$ cat config.mk
export PLATFORM = asap7
export DESIGN_NAME = pc_sequencer
export DESIGN_NICKNAME = d
export VERILOG_FILES = /design/src/rtl/cpu8_pkg.sv /design/src/rtl/sat_counter.sv /design/src/rtl/pc_sequencer.sv
export SDC_FILE = /design/constraint.sdc
export NUM_CORES = 1
export LEC_CHECK = 0
export ABC_AREA = 1
export BUFFER_PORTS_ARGS = -buffer_cell BUFx2_ASAP7_75t_R
export CORE_ASPECT_RATIO = 0.75
export CORE_MARGIN = 1.2
export CORE_UTILIZATION = 45
export CORNER = BC
export DETAILED_ROUTE_END_ITERATION = 10
export GPL_TIMING_DRIVEN = 0
export PLACE_DENSITY = 0.71
export SYNTH_ARGS = -nofsm -noshare
export SYNTH_HDL_FRONTEND = slang
export SYNTH_SLANG_ARGS = --single-unit
$ cat constraint.sdc
# times in ps, capacitances in fF
create_clock -name clk -period 250 [get_ports clk]
set_input_delay 25 -clock clk [delete_from_list [all_inputs] [get_ports clk]]
set_output_delay 25 -clock clk [all_outputs]
set_load 3 [all_outputs]
$ cat src/rtl/cpu8_pkg.sv
// Shared definitions for the 8-bit CPU slice: address width, reset vector, sequencer states.
package cpu8_pkg;

  localparam int unsigned PC_WIDTH = 8;
  localparam logic [PC_WIDTH-1:0] RESET_VECTOR = 8'h00;
  localparam int unsigned CNT_WIDTH = 16;

  typedef enum logic [1:0] {
    SEQ_IDLE   = 2'd0,
    SEQ_RUN    = 2'd1,
    SEQ_STEP   = 2'd2,
    SEQ_HALTED = 2'd3
  } seq_state_e;

endpackage

$ cat src/rtl/sat_counter.sv
// Saturating up-counter with synchronous reset and clear; holds at all-ones.
module sat_counter #(
  parameter int unsigned WIDTH = 16
) (
  input  logic             clk,
  input  logic             reset,
  input  logic             clear,
  input  logic             inc,
  output logic [WIDTH-1:0] count
);

  localparam logic [WIDTH-1:0] One = {{(WIDTH-1){1'b0}}, 1'b1};

  logic [WIDTH-1:0] count_q, count_d;

  // Next count: clear wins, otherwise increment unless already saturated.
  always_comb begin
    count_d = count_q;
    if (clear) begin
      count_d = '0;
    end else if (inc && (count_q != '1)) begin
      count_d = count_q + One;
    end
  end

  // Count register with synchronous reset.
  always_ff @(posedge clk) begin
    if (reset) begin
      count_q <= '0;
    end else begin
      count_q <= count_d;
    end
  end

  assign count = count_q;

endmodule

$ cat src/rtl/pc_sequencer.sv
// Program-counter sequencer: owns the PC, adds run/step/halt, breakpoint, debug load and
// a retired-instruction counter in front of the combinational datapath.
module pc_sequencer #(
  parameter int unsigned                 PC_WIDTH     = cpu8_pkg::PC_WIDTH,
  parameter logic [PC_WIDTH-1:0]         RESET_VECTOR = cpu8_pkg::RESET_VECTOR,
  parameter int unsigned                 CNT_WIDTH    = cpu8_pkg::CNT_WIDTH
) (
  input  logic                 clk,
  input  logic                 reset,
  input  logic                 start,
  input  logic                 step,
  input  logic                 halt_req,
  input  logic                 bp_en,
  input  logic [PC_WIDTH-1:0]  bp_addr,
  input  logic                 load_en,
  input  logic [PC_WIDTH-1:0]  load_addr,
  input  logic [PC_WIDTH-1:0]  next_address,
  output logic [PC_WIDTH-1:0]  pc_out,
  output logic                 running,
  output logic                 halted,
  output logic                 bp_hit,
  output logic                 commit,
  output logic [CNT_WIDTH-1:0] instr_count
);

  import cpu8_pkg::*;

  seq_state_e          state_q, state_d;
  logic [PC_WIDTH-1:0] pc_q, pc_d;
  logic                bp_hit_q, bp_hit_d;
  logic                commit_q;
  logic                update;
  logic                bp_match;

  // Breakpoint compares the address about to be loaded, so the PC rests on bp_addr
  // before the instruction there executes.
  assign bp_match = bp_en && (next_address == bp_addr);

  // Next-state, next-PC and update decode.
  always_comb begin
    state_d  = state_q;
    pc_d     = pc_q;
    bp_hit_d = bp_hit_q;
    update   = 1'b0;
    unique case (state_q)
      SEQ_IDLE, SEQ_HALTED: begin
        if (load_en) begin
          pc_d = load_addr;
        end else if (start) begin
          state_d  = SEQ_RUN;
          bp_hit_d = 1'b0;
        end else if (step) begin
          state_d  = SEQ_STEP;
          bp_hit_d = 1'b0;
        end
      end
      SEQ_RUN: begin
        if (halt_req) begin
          state_d = SEQ_HALTED;
        end else begin
          update = 1'b1;
          pc_d   = next_address;
          if (bp_match) begin
            state_d  = SEQ_HALTED;
            bp_hit_d = 1'b1;
          end
        end
      end
      SEQ_STEP: begin
        state_d = SEQ_HALTED;
        if (!halt_req) begin
          update = 1'b1;
          pc_d   = next_address;
          if (bp_match) begin
            bp_hit_d = 1'b1;
          end
        end
      end
      default: state_d = SEQ_IDLE;
    endcase
  end

  // State, PC, sticky breakpoint flag and commit pulse registers.
  always_ff @(posedge clk) begin
    if (reset) begin
      state_q  <= SEQ_IDLE;
      pc_q     <= RESET_VECTOR;
      bp_hit_q <= 1'b0;
      commit_q <= 1'b0;
    end else begin
      state_q  <= state_d;
      pc_q     <= pc_d;
      bp_hit_q <= bp_hit_d;
      commit_q <= update;
    end
  end

  sat_counter #(
    .WIDTH (CNT_WIDTH)
  ) u_instr_count (
    .clk   (clk),
    .reset (reset),
    .clear (1'b0),
    .inc   (update),
    .count (instr_count)
  );

  assign pc_out  = pc_q;
  assign running = (state_q == SEQ_RUN);
  assign halted  = (state_q == SEQ_HALTED);
  assign bp_hit  = bp_hit_q;
  assign commit  = commit_q;

endmodule

$ cat asap7_excerpts/config.mk
# Some lines of asap7/config.mk
# The design's config.mk overrides what is set with ?=.
export DONT_USE_CELLS          = *x1p*_ASAP7* *xp*_ASAP7*
export DONT_USE_CELLS          += SDF* ICG*
export PLACE_DENSITY ?= 0.60
export MIN_ROUTING_LAYER       ?= M2
export MIN_CLK_ROUTING_LAYER   ?= M4
export MAX_ROUTING_LAYER       ?= M7
$ cat asap7_excerpts/tech.lef
# Some lines of asap7/lef/asap7_tech_1x_201209.lef
LAYER M1
  TYPE ROUTING ;
  DIRECTION VERTICAL ;
  PITCH 0.036 ;
  WIDTH 0.018 ;
END M1
LAYER M2
  TYPE ROUTING ;
  DIRECTION HORIZONTAL ;
  WIDTH 0.018 ;
  PITCH 0.045 0.036 ;
END M2
LAYER M3
  TYPE ROUTING ;
  DIRECTION VERTICAL ;
  PITCH 0.036 ;
  WIDTH 0.018 ;
END M3
LAYER M4
  TYPE ROUTING ;
  DIRECTION HORIZONTAL ;
  PITCH 0.048 ;
  WIDTH 0.024 ;
END M4
LAYER M5
  TYPE ROUTING ;
  DIRECTION VERTICAL ;
  PITCH 0.048 ;
  WIDTH 0.024 ;
END M5
LAYER M6
  TYPE ROUTING ;
  DIRECTION HORIZONTAL ;
  PITCH 0.064 ;
  WIDTH 0.032 ;
END M6
LAYER M7
  TYPE ROUTING ;
  DIRECTION VERTICAL ;
  PITCH 0.064 ;
  WIDTH 0.032 ;
  TYPE ROUTING ;
  DIRECTION VERTICAL ;
END M7
# Some lines of asap7/lef/asap7sc7p5t_28_R_1x_220121a.lef
SITE asap7sc7p5t
  CLASS CORE ;
  SIZE 0.054 BY 0.270 ;
END asap7sc7p5t
$ cat asap7_excerpts/setRC.tcl
# Some lines of asap7/setRC.tcl
# Resistance in kohm and capacitance in fF, per um of wire. Final timing uses extracted values instead.
set_layer_rc -layer M2 -resistance 4.62311E-02 -capacitance 1.84542E-01
set_layer_rc -layer M3 -resistance 3.63251E-02 -capacitance 1.53955E-01
set_layer_rc -layer M4 -resistance 2.03083E-02 -capacitance 1.89434E-01
set_layer_rc -layer M5 -resistance 1.93005E-02 -capacitance 1.71593E-01
set_layer_rc -layer M6 -resistance 1.18619E-02 -capacitance 1.76146E-01
set_layer_rc -layer M7 -resistance 1.25311E-02 -capacitance 1.47030E-01
set_wire_rc -signal -resistance 3.23151E-02 -capacitance 1.73323E-01
set_wire_rc -clock -resistance 5.13971E-02 -capacitance 1.44549E-01
$ cat asap7_excerpts/cells.lib
/* Excerpt of the cell library that the flow read, with its values unchanged. Cells: for some kinds
   of gate, the type with the most total area after synthesis of the first run. It also covers part
   of the worst setup path after layout of the first run. Delay tables are given for some arcs of
   that path, cut to the rows and columns near its slews and loads. The other tables are samples,
   cut to their first index points. All files have the units and conditions of the first. Everything
   else is left out. */
/* asap7/lib/NLDM/asap7sc7p5t_AO_RVT_FF_nldm_211120.lib.gz */
library (asap7sc7p5t_AO_RVT_FF_nldm_211120) {
  delay_model : table_lookup;
  capacitive_load_unit (1,ff);
  leakage_power_unit : "1pW";
  time_unit : "1ps";
  voltage_unit : "1V";
  nom_temperature : 0;
  nom_voltage : 0.77;
  operating_conditions (PVT_0P77V_0C) {
    process : 1;
    temperature : 0;
    voltage : 0.77;
  }
  power_lut_template (power_template_7x7_x1) {
    variable_1 : input_transition_time;
    variable_2 : total_output_net_capacitance;
  }
  cell (AOI21x1_ASAP7_75t_R) {
    area : 0.11664;
    leakage_power () {
      value : 80.7926;
    }
    pin (Y) {
      direction : output;
      function : "(!A1 * !B) + (!A2 * !B)";
      internal_power () {
        related_pin : "B";
        when : "(!A1 * !A2)";
        rise_power (power_template_7x7_x1) {
          index_1 ("5, 10");
          index_2 ("0.36, 0.72");
          values ( \
            "0.3248, 0.329582", \
            "0.319334, 0.321987" \
          );
        }
      }
    }
    pin (A1) {
      direction : input;
      capacitance : 1.23979;
    }
    pin (A2) {
      direction : input;
      capacitance : 1.08977;
    }
    pin (B) {
      direction : input;
      capacitance : 1.24162;
    }
  }
}
/* asap7/lib/NLDM/asap7sc7p5t_INVBUF_RVT_FF_nldm_220122.lib.gz */
library (asap7sc7p5t_INVBUF_RVT_FF_nldm_211120) {
  lu_table_template (delay_template_7x7_x1) {
    variable_1 : input_net_transition;
    variable_2 : total_output_net_capacitance;
  }
  cell (INVx5_ASAP7_75t_R) {
    area : 0.10206;
    pin (Y) {
      direction : output;
      function : "!A";
      timing () {
        related_pin : "A";
        timing_sense : negative_unate;
        timing_type : combinational;
        cell_fall (delay_template_7x7_x1) {
          index_1 ("40, 80");
          index_2 ("5.76, 11.52, 23.04");
          values ( \
            "11.4463, 16.4159, 24.1455", \
            "14.3484, 21.0467, 31.2758" \
          );
        }
      }
    }
    pin (A) {
      direction : input;
      capacitance : 3.22842;
    }
  }
}
/* asap7/lib/NLDM/asap7sc7p5t_OA_RVT_FF_nldm_211120.lib.gz */
library (asap7sc7p5t_OA_RVT_FF_nldm_211120) {
  lu_table_template (delay_template_7x7_x1) {
    variable_1 : input_net_transition;
    variable_2 : total_output_net_capacitance;
  }
  cell (OAI21x1_ASAP7_75t_R) {
    area : 0.11664;
    pin (Y) {
      direction : output;
      function : "(!A1 * !A2) + (!B)";
      timing () {
        related_pin : "A1";
        timing_sense : negative_unate;
        timing_type : combinational;
        cell_rise (delay_template_7x7_x1) {
          index_1 ("5, 10, 20");
          index_2 ("5.76, 11.52, 23.04");
          values ( \
            "20.5936, 35.1885, 64.3767", \
            "22.0504, 36.7651, 65.9289", \
            "25.3339, 39.8842, 68.9281" \
          );
        }
      }
    }
    pin (A1) {
      direction : input;
      capacitance : 1.23921;
    }
    pin (A2) {
      direction : input;
      capacitance : 1.07892;
    }
    pin (B) {
      direction : input;
      capacitance : 1.37889;
    }
  }
}
/* asap7/lib/NLDM/asap7sc7p5t_SIMPLE_RVT_FF_nldm_211120.lib.gz */
library (asap7sc7p5t_SIMPLE_RVT_FF_nldm_250407) {
  lu_table_template (delay_template_7x7) {
    variable_1 : input_net_transition;
    variable_2 : total_output_net_capacitance;
  }
  cell (NAND2x2_ASAP7_75t_R) {
    area : 0.1458;
    pin (Y) {
      direction : output;
      function : "(!A) + (!B)";
      timing () {
        related_pin : "A";
        timing_sense : negative_unate;
        timing_type : combinational;
        cell_fall (delay_template_7x7) {
          index_1 ("20, 40, 80");
          index_2 ("2.88, 5.76, 11.52");
          values ( \
            "9.50071, 12.9205, 19.0294", \
            "11.3247, 15.4334, 22.4071", \
            "13.1816, 18.6241, 27.1977" \
          );
        }
      }
    }
    pin (A) {
      direction : input;
      capacitance : 2.09909;
    }
    pin (B) {
      direction : input;
      capacitance : 2.22176;
    }
  }
  cell (NOR2x1_ASAP7_75t_R) {
    area : 0.08748;
    cell_leakage_power : 45.8729;
    leakage_power () {
      value : 45.8729;
    }
    pin (Y) {
      direction : output;
      function : "(!A * !B)";
    }
    pin (A) {
      direction : input;
      capacitance : 1.08944;
    }
    pin (B) {
      direction : input;
      capacitance : 1.10419;
    }
  }
  cell (NOR2x2_ASAP7_75t_R) {
    area : 0.1458;
    pin (Y) {
      direction : output;
      function : "(!A * !B)";
      timing () {
        related_pin : "B";
        timing_sense : negative_unate;
        timing_type : combinational;
        cell_rise (delay_template_7x7) {
          index_1 ("20, 40");
          index_2 ("1.44, 2.88, 5.76, 11.52");
          values ( \
            "9.25752, 12.0381, 16.54, 24.08", \
            "11.6423, 15.2468, 21.14, 30.3126" \
          );
        }
      }
    }
    pin (A) {
      direction : input;
      capacitance : 2.10831;
    }
    pin (B) {
      direction : input;
      capacitance : 2.22658;
    }
  }
}
/* asap7/lib/NLDM/asap7sc7p5t_SEQ_RVT_FF_nldm_220123.lib */
library (asap7sc7p5t_SEQ_RVT_FF_nldm_220123) {
  power_lut_template (passive_power_template_7x1) {
    variable_1 : input_transition_time;
  }
  cell (DFFHQNx1_ASAP7_75t_R) {
    area : 0.2916;
    leakage_power () {
      value : 150.698;
    }
    pin (QN) {
      direction : output;
      function : "IQN";
    }
    pin (CLK) {
      direction : input;
      capacitance : 0.52201;
      internal_power () {
        when : "(!D * !QN)";
        fall_power (passive_power_template_7x1) {
          index_1 ("5, 10, 20");
          values ( \
            "0.729938, 0.724046, 0.718802" \
          );
        }
      }
    }
    pin (D) {
      direction : input;
      capacitance : 0.62135;
    }
    ff (IQN,IQNN) {
      clocked_on : "CLK";
      next_state : "!D";
    }
  }
}
* Word-level counts from Yosys, hierarchy flattened *
Cells that the tools add are included.

cells by class
  add/subtract/negate cells = 1
  equal/unequal tests = 11
  mux-type cells = 17
  reductions and logical operators = 8

operators with widths
  kind                                                   number
  adder 16 x 1 -> 16 bit, second input constant          1
  2-to-1 mux 8 bit                                       2
  inequality test 16 bit, second input constant          1
  case mux 8 bit (2 select lines)                        1
  2-to-1 mux 2 bit                                       5
  == test 8 bit                                          1
  2-to-1 mux 1 bit                                       7
  inequality test 2 bit, second input constant           3
  case mux 2 bit (3 select lines)                        1
  == test 2 bit, second input constant                   2
  AND reduction 4 bit                                    1
  OR reduction 2 bit                                     2
  inequality test 3 x 2 -> 1 bit, second input constant  1
  inequality test 3 bit, second input constant           1
  AND reduction 3 bit                                    1
  == test 2 x 1 -> 1 bit, second input constant          1
  logical AND 1 bit                                      2
  logical NOT 2 bit                                      1
  inequality test 2 x 1 -> 1 bit, second input constant  1
  case mux 1 bit (2 select lines)                        1
  AND reduction 2 bit                                    1

storage, ports and cells
  register bits = 28
  input bits = 31
  word-level logic and storage cells = 42

* Logic depth before layout (Yosys ltp) *
Gate-level depths: netlist of the first run.

  word-level depth = 5
  depth in mapped cells = 9

* Hierarchy *
From an unflattened synthesis of the first run, not the netlist that was laid out.

second synthesis, totals
  cell total of the unflattened synthesis = 247
  area, all modules = 28.446 um^2

by module, submodules not included
  module        instances  cells each  area each (um^2)  seq. area each (um^2)
  sat_counter   1          141         16.271            4.666
  pc_sequencer  1          106         12.174            3.499

* Worst setup path before layout of the first run *
Ideal clock, no wire load.

  path type = register to register
  start point = register state_q[1]
  end point = register pc_q[6] (netlist: pc_out[6])
  library setup time = 15.0 ps
  arrival time = 183.6 ps
  slack = 51.3 ps
  cell stages (with the launch flop) = 9
  path through = DFFHQNx1 -> XNOR2x1 -> NOR2x1 -> INVx1 -> OA21x2 -> BUFx3 -> BUFx3 -> AOI21x1 -> OA21x2

on the way
  cells in the longest elaborated chain, start to end = 4
  elaborated cells on any way between the ends = 10
  classes of those cells = eq/ne: 5; mux: 1; reduce/logical: 4

ends and longest elaborated chain
  item                                         RTL line            RTL
  start: declaration                           pc_sequencer.sv:28  seq_state_e state_q, state_d;
  start signal: assignment                     pc_sequencer.sv:91  state_q <= state_d;
  == test 2 bit, or another cell as far along  pc_sequencer.sv:45  unique case (state_q)
  OR reduction 2 bit (on tied branches)        -
  inequality test 2 bit (no source line)       -
  AND reduction 2 bit (no source line)         -
  end signal: assignment                       pc_sequencer.sv:92  pc_q <= pc_d;
  end: declaration                             pc_sequencer.sv:29  logic [PC_WIDTH-1:0] pc_q, pc_d;

Several ways; a longest one is shown, not always the timed one.
A chain may end at the register's enable or synchronous reset.

* Worst setup path in the final report of the first run *
  start point = register u_instr_count.count_q[1] (netlist: u_instr_count.count[1])
  end point = register u_instr_count.count_q[5] (netlist: u_instr_count.count[5])

on the way
  cells in the longest elaborated chain, start to end = 2
  elaborated cells on any way between the ends = 3
  classes of those cells = add/sub: 1; eq/ne: 1; reduce/logical: 1

ends and longest elaborated chain
  item                                                            RTL line           RTL
  start: declaration                                              sat_counter.sv:14  logic [WIDTH-1:0] count_q, count_d;
  start signal: assignment                                        sat_counter.sv:31  count_q <= count_d;
  branches (longest 2 deep; another with adder 16 x 1 -> 16 bit)  -

Parallel ways; which one is timed is not known.

* Use of the excerpt's cells after synthesis of the first run *
cells by type
  cell type                      number  area of all instances (um^2)
  DFFHQNx1                       28      8.165
  AOI21x1                        20      2.333
  NOR2x1                         22      1.925
  OAI21x1                        10      1.166
  NAND2x2                        6       0.875
  NOR2x2                         4       0.583
  INVx5                          1       0.102
  types not in the excerpt (17)  129     11.139
  total                          220     26.288

* Slew, load and delay along the final worst setup path of the first run *
Loads are pin plus wire capacitance. Wire resistance can move a delay away from a plain table lookup.

launch
  path type = register to register
  launch clock arrival = 39.2 ps

arc by arc
  cell type  timing arc  transitions   wire delay to the input (ps)  input slew (ps)  load (fF)  cell delay (ps)  arrival at the output (ps)
  DFFHQNx1   CLK to QN   rise to fall  0.0                           36.6             4.63       54.3             93.5
  NOR2x2     B to Y      fall to rise  0.4                           34.8             4.00       16.5             110.4
  NAND2x2    A to Y      rise to fall  0.2                           22.0             6.11       13.3             123.9
  NOR2x2     B to Y      fall to rise  0.5                           20.0             8.82       19.9             144.4
  NAND2x2    B to Y      rise to fall  1.7                           32.4             2.57       10.8             156.9
  OAI21x1    A1 to Y     fall to rise  0.3                           14.4             11.41      36.7             193.8
  INVx5      A to Y      rise to fall  2.2                           74.7             9.87       18.2             214.2
  NAND2x2    B to Y      fall to rise  0.5                           26.8             3.45       15.3             230.0
  NAND2x2    B to Y      rise to fall  0.2                           19.9             2.29       9.0              239.2
  NOR2x2     A to Y      fall to rise  0.3                           11.7             0.68       7.2              246.7

end of the path
  arrival time = 246.7 ps
  data required time = 282.6 ps
  slack = 35.8 ps

==> impl_metrics.tcl, run 1 <==
set metrics [dict create \
    status "finished clean" \
    cts.sinks 28 \
    drt-wirelength-per-cell_um 1.49 \
    post-route-period-util_pct 85.7 \
    fin_nets 313 \
    grt_pass1_wl_um 808 \
    critPathLaunchType "flip-flop" \
    synthCells 220 \
    cts_setup_buffers 0 \
    die_y_um 9.02 \
    synth_seq_cells 28 \
    relSlewSlack_pct 76.6 \
    numCtsBuffers 3 \
    clock_tree.buffer_depth 2 \
    grt-ovfl-total 0 \
    drcViolationCount 0 \
    worst_slew_pin_slew_ps 74.7 \
    cp_data_arrival_time_ps 247 \
    post_cts_resized 0 \
    wl_um 487 \
    synth-simple-area-share_pct 29.5 \
    cts.clk_slew.worst_paths_ps 37 \
    wl_m2_um 194 \
    ir_drop_uv 8580 \
    fillers 335 \
    place_area_sq_um 31.8 \
    holdWs_ps 4.93 \
    postSynthAreaPerCell_sq_um 0.119 \
    syn_area_sq_um 26.3 \
    core_area_sq_um 54.3 \
    p_per_area_nw_per_um2 21300 \
    dp_hpwl_um 421 \
    area_delta_synth_final_pct 22.0 \
    async_reset_ff_share_pct 0 \
    ys_types 24 \
    firstDrtPassIters 2 \
    n_antenna_cell 0 \
    ctsHtreeMaxLevel 1 \
    top_level_ports 59 \
    final_antenna_net_count 0 \
    die_w_um 11.2 \
    cts_hold_buf 0 \
    maxCapViolations 0 \
    fin_area_sq_um 32.1 \
    cp_max_fo 8 \
    setup_tns_ps 0 \
    synth_comb_area_leader "simple AND/OR/NAND/NOR gates" \
    fin_worst_skew_ps 4.36 \
    cellLeakagePower_nw 19.2 \
    period_minus_slack_ps 214 \
    start_util_pct 48.4 \
    ys_warn_count 1 \
    num_rows 23 \
    synthFlopType "DFFHQNx1" \
    syn-num-nets 251 \
    grt_pass1_vias 1856 \
    wl_m3_um 194 \
    clkLatencyLatePin_ps 39 \
    synth-compound-area-share_pct 22.3 \
    cts_tree "done" \
    synth_xor_area_share_pct 7.38 \
    finalSetupViolCount 0 \
    final_util_pct 59.0 \
    finalHoldViolations 0 \
    drive_gt1_share_pct 43.4 \
    hold_class "primary input to flip-flop" \
    m4_length_um 35 \
    finalMaxSlewViolations 0 \
    rsz0062_at_grt "no" \
    synth.yosys.seq_area_share_pct 31.1 \
    dieArea_sq_um 101 \
    drt_iter0_markers 28 \
    cp.required_ps 283 \
    grt_start_max_net_pins 17 \
    port_buffers 57 \
    grt_usage_pct 6.17 \
    max_clock_freq_mhz 4670 \
    gp_congestion 0.520 \
    num_vias 1867 \
    viasPerCell 5.71 \
    path_class "flip-flop to flip-flop" \
    synth_adder_area_share_pct 0 \
    root_buffer "BUFx2" \
    worst_setup_path_end_kind "flip-flop" \
]
==> cell usage in the layout, fill, tap and decap left out, drive strengths merged <==
cell and n:
INV 43, AOI21 20, OAI21 10, NOR3 3, OR2 1, AND2 18
AO32 1, AO21 14, NAND3 4, DFFHQN 28, NOR2 26, XOR2 7
BUF 67, OA21 10, NAND2 20, XNOR2 5, AND3 4
==> worst paths after layout <==
| check | endpoint | depth (start not counted) | from | slack [ps] |
|---|---|---|---|---|
| min | state_q[1] | 3 | start | 5 |
| min reg2reg | u_instr_count.count[11] | 1 | u_instr_count.count[11] | 41 |
| max reg2reg | u_instr_count.count[5] | 9 | u_instr_count.count[1] | 36 |
| max | u_instr_count.count[5] | 9 | u_instr_count.count[1] | 36 |
==> report_power, final <==
part	switching, mW	leakage [nW]	internal, mW
clock network	0.0532	0.179	0.0190
logic	0.186	14.5	0.167
registers	0.0310	4.56	0.227
==> through the flow <==
stage,cells,setup WS (ps),power (mW)
global route,327,26.6,0.709
detailed placement,323,35.9,0.620
global placement,323,36.4,0.619
CTS,327,36.9,0.688
finish,327,35.8,0.682
floorplan,220,51.3,0.550
==> Yosys cell counts, drive strengths merged, types with 4 or more instances <==
library cell / count / area share [%]
OAI21: 10 / 4.4
NAND2: 20 / 8.0
XOR2: 7 / 4.3
NOR2: 26 / 9.5
AO21: 14 / 4.7
OA21: 10 / 3.9
INV: 42 / 7.4
AND3: 4 / 1.3
XNOR2: 5 / 3.1
BUF: 7 / 2.4
DFFHQN: 28 / 31
AND2: 18 / 6.0
AOI21: 20 / 8.9
NAND3: 4 / 2.4
==> cell families (layout without fill, tap and decap cells) <==
logic type,Yosys count,after routing
AND/OR/NAND/NOR,76,76
AO/OA/AOI/OAI,55,55
buffers and inverters,49,110
flip-flops,28,28
XOR/XNOR,12,12
==> critical path, cell delays in order, from the launching register on <==
cell and delay [ps]:
DFFHQNx1 54, NOR2x2 16, NAND2x2 13, NOR2x2 20, NAND2x2 11, OAI21x1 37
INVx5 18, NAND2x2 15, NAND2x2 9, NOR2x2 7
==> per-layer routing <==
metal	vias to the layer above	share of wire (%)	GRT usage [%]
M1	798	-	-
M2	927	40	13.3
M3	88	40	10.8
M4	52	7.2	2.29
M5	2	13	4.05
M6	0	0	0
M7	-	0	0
==> registers in the layout (all words and copies together) (netlist names) <==
register and cells:
commit 1, state_q 2, u_instr_count.count 16, pc_out 8, bp_hit 1
==> final cells by class <==
type	instances	area, sq um	area share [%]
Clock inverter	1	0.0729	0.227
Sequential cell	28	8.16	25.5
Tap cell	46	1.34	4.18
Timing Repair Buffer	57	4.16	13.0
Buffer	7	0.642	2.00
Inverter	42	1.94	6.05
Clock buffer	3	0.219	0.682
Multi-Input combinational cell	143	15.5	48.5
Power figures use the tool's default switching activity.
==> run 2, diff against run 1 <==
--- a/config.mk
+++ b/config.mk
@@ -6,14 +6,13 @@
 export NUM_CORES = 1
 export LEC_CHECK = 0
 export ABC_AREA = 1
-export BUFFER_PORTS_ARGS = -buffer_cell BUFx2_ASAP7_75t_R
 export CORE_ASPECT_RATIO = 0.75
 export CORE_MARGIN = 1.2
 export CORE_UTILIZATION = 45
 export CORNER = BC
 export DETAILED_ROUTE_END_ITERATION = 10
+export DONT_BUFFER_PORTS = 1
 export GPL_TIMING_DRIVEN = 0
-export PLACE_DENSITY = 0.71
 export SYNTH_ARGS = -nofsm -noshare
 export SYNTH_HDL_FRONTEND = slang
 export SYNTH_SLANG_ARGS = --single-unit
==> impl_metrics.tcl, run 2 (same netlist as run 1, synthesis figures left out) <==
set metrics [dict create \
    status "finished clean" \
    cp_max_fo 8 \
    crit_top_cell "NAND2x2" \
    seqPwrFrac_pct 39.8 \
    grt_usage_pct 6.11 \
    wl_m2_um 193 \
    mostFrequentLayoutCells "INVx1, DFFHQNx1, NOR2x1, AOI21x1, AND2x2" \
    ctsHtreeMaxLevel 1 \
    ir_drop_uv 8010 \
    grt_pass1_wl_um 793 \
    place_area_sq_um 27.6 \
    firstDrtPassIters 4 \
    post-route-period-util_pct 85.0 \
    p_per_area_nw_per_um2 22600 \
    final_util_pct 52.8 \
    slowest_stage "DFFHQNx1" \
    area_delta_synth_final_pct 9.15 \
    drive_gt1_share_pct 32.1 \
    cts_tree "done" \
    drt_iter0_markers 24 \
    rsz0062_at_grt "no" \
    core_area_sq_um 54.3 \
    num_rows 23 \
    period_minus_slack_ps 212 \
    viasPerCell 6.14 \
    m4_length_um 48 \
    p_total_uw 648 \
    cp_slowest_stage_delay_ps 54 \
    cp_cell_sequence "NOR2x2, NAND2x2, NOR2x2, NAND2x2, OAI21x1, INVx5, NAND2x2, NAND2x2, NOR2x2" \
    clock_tree.buffer_depth 2 \
    finalHoldViolations 0 \
    cp_data_arrival_time_ps 245 \
    critPathLaunchType "flip-flop" \
    path_class "flip-flop to flip-flop" \
    switchingPower_uw 258 \
    worst_slew_pin_slew_ps 75.7 \
    cellLeakagePower_nw 16.7 \
    dp_hpwl_um 415 \
    worst_setup_path_end_kind "flip-flop" \
    grt_start_max_net_pins 16 \
    maxCapViolations 0 \
    wl_um 488 \
    hold_class "primary input to flip-flop" \
    top_level_ports 59 \
    clock_power_share_pct 12.0 \
    die_w_um 11.2 \
    p_int_uw 390 \
    largest_reg_flops 16 \
    wl_m3_um 197 \
    dieArea_sq_um 101 \
    grt_pass1_vias 1734 \
    setup_tns_ps 0 \
    post_cts_resized 0 \
    die_y_um 9.02 \
    cts.clk_slew.worst_paths_ps 35 \
    fin_area_sq_um 28.7 \
    cts_setup_buffers 0 \
    n_antenna_cell 0 \
    start_util_pct 48.4 \
    finalSetupViolCount 0 \
    port_buffers 0 \
    final_common_cell "INVx1" \
    comb_power_share_pct 48.2 \
    gp_congestion 0.551 \
    max_clock_freq_mhz 4710 \
    grt-ovfl-total 0 \
    cts_hold_buf 9 \
    fin_nets 266 \
    drcViolationCount 0 \
    num_vias 1720 \
    drt-wirelength-per-cell_um 1.74 \
    relSlewSlack_pct 76.4 \
    numCtsBuffers 3 \
    finalMaxSlewViolations 0 \
    sw_frac_of_total_pct 39.8 \
    fin_worst_skew_ps 3.46 \
    cts.sinks 28 \
    clkLatencyLatePin_ps 38 \
    root_buffer "BUFx2" \
    final_antenna_net_count 0 \
    cp.required_ps 282 \
]
-- run 2: cell count changes in the layout (fill, tap and decap cells not counted), sizes merged --
cell  previous run  this run
INV             43        42
BUF             67        21
-- run 2: cell type report --
cell class / instances / area [sq um]
fill: 322 / 25.6
multi-input combinational: 143 / 15.5
sequential: 28 / 8.16
inverter: 42 / 1.94
tap: 46 / 1.34
timing repair buffer: 10 / 0.729
buffer: 7 / 0.642
clock buffer: 4 / 0.335
-- run 2: critical path: cells and delay by family, from the launching register on --
kind	cells	cell delay, ps
AOI/OAI and AO/OA	1	37
buffers and inverters	1	18
DFF	1	54
and+or+nand+nor	7	92
-- run 2: final timing paths --
check | slack, ps | cells after the start | to | start
worst max-delay path | 38 | 9 | u_instr_count.count[5] | u_instr_count.count[1]
worst min-delay path | 4 | 2 | commit | halt_req
worst max register to register | 38 | 9 | u_instr_count.count[5] | u_instr_count.count[1]
worst min register to register | 41 | 1 | u_instr_count.count[11] | u_instr_count.count[11]
-- run 2: through the flow --
step / worst slack [ps] / cells / hold WS, ps
2_1_floorplan: 51.3 / 220 / 32.5
3_3_place_gp: 37.7 / 266 / 33.9
3_5_place_dp: 35.3 / 266 / 33.9
4_1_cts: 36.6 / 279 / 0.597
5_1_grt: 25.9 / 280 / 2.45
6_report: 37.5 / 280 / 4.00
-- run 2: layer usage --
| metal | part of all wire (%) | track usage (%) |
|---|---|---|
| M5 | 10 | 2.77 |
| M7 | 0 | 0 |
| M2 | 40 | 13.1 |
| M6 | 0 | 0 |
| M4 | 9.8 | 3.29 |
| M3 | 40 | 11.0 |
-- run 2: power by group through the flow --
stage	combinational, mW	clock [mW]	sequential, mW
after floorplan	0.287	0	0.263
after global placement	0.309	0	0.265
after detailed placement	0.311	0	0.266
after CTS	0.315	0.0802	0.258
after global routing	0.328	0.0847	0.260
final	0.312	0.0777	0.258
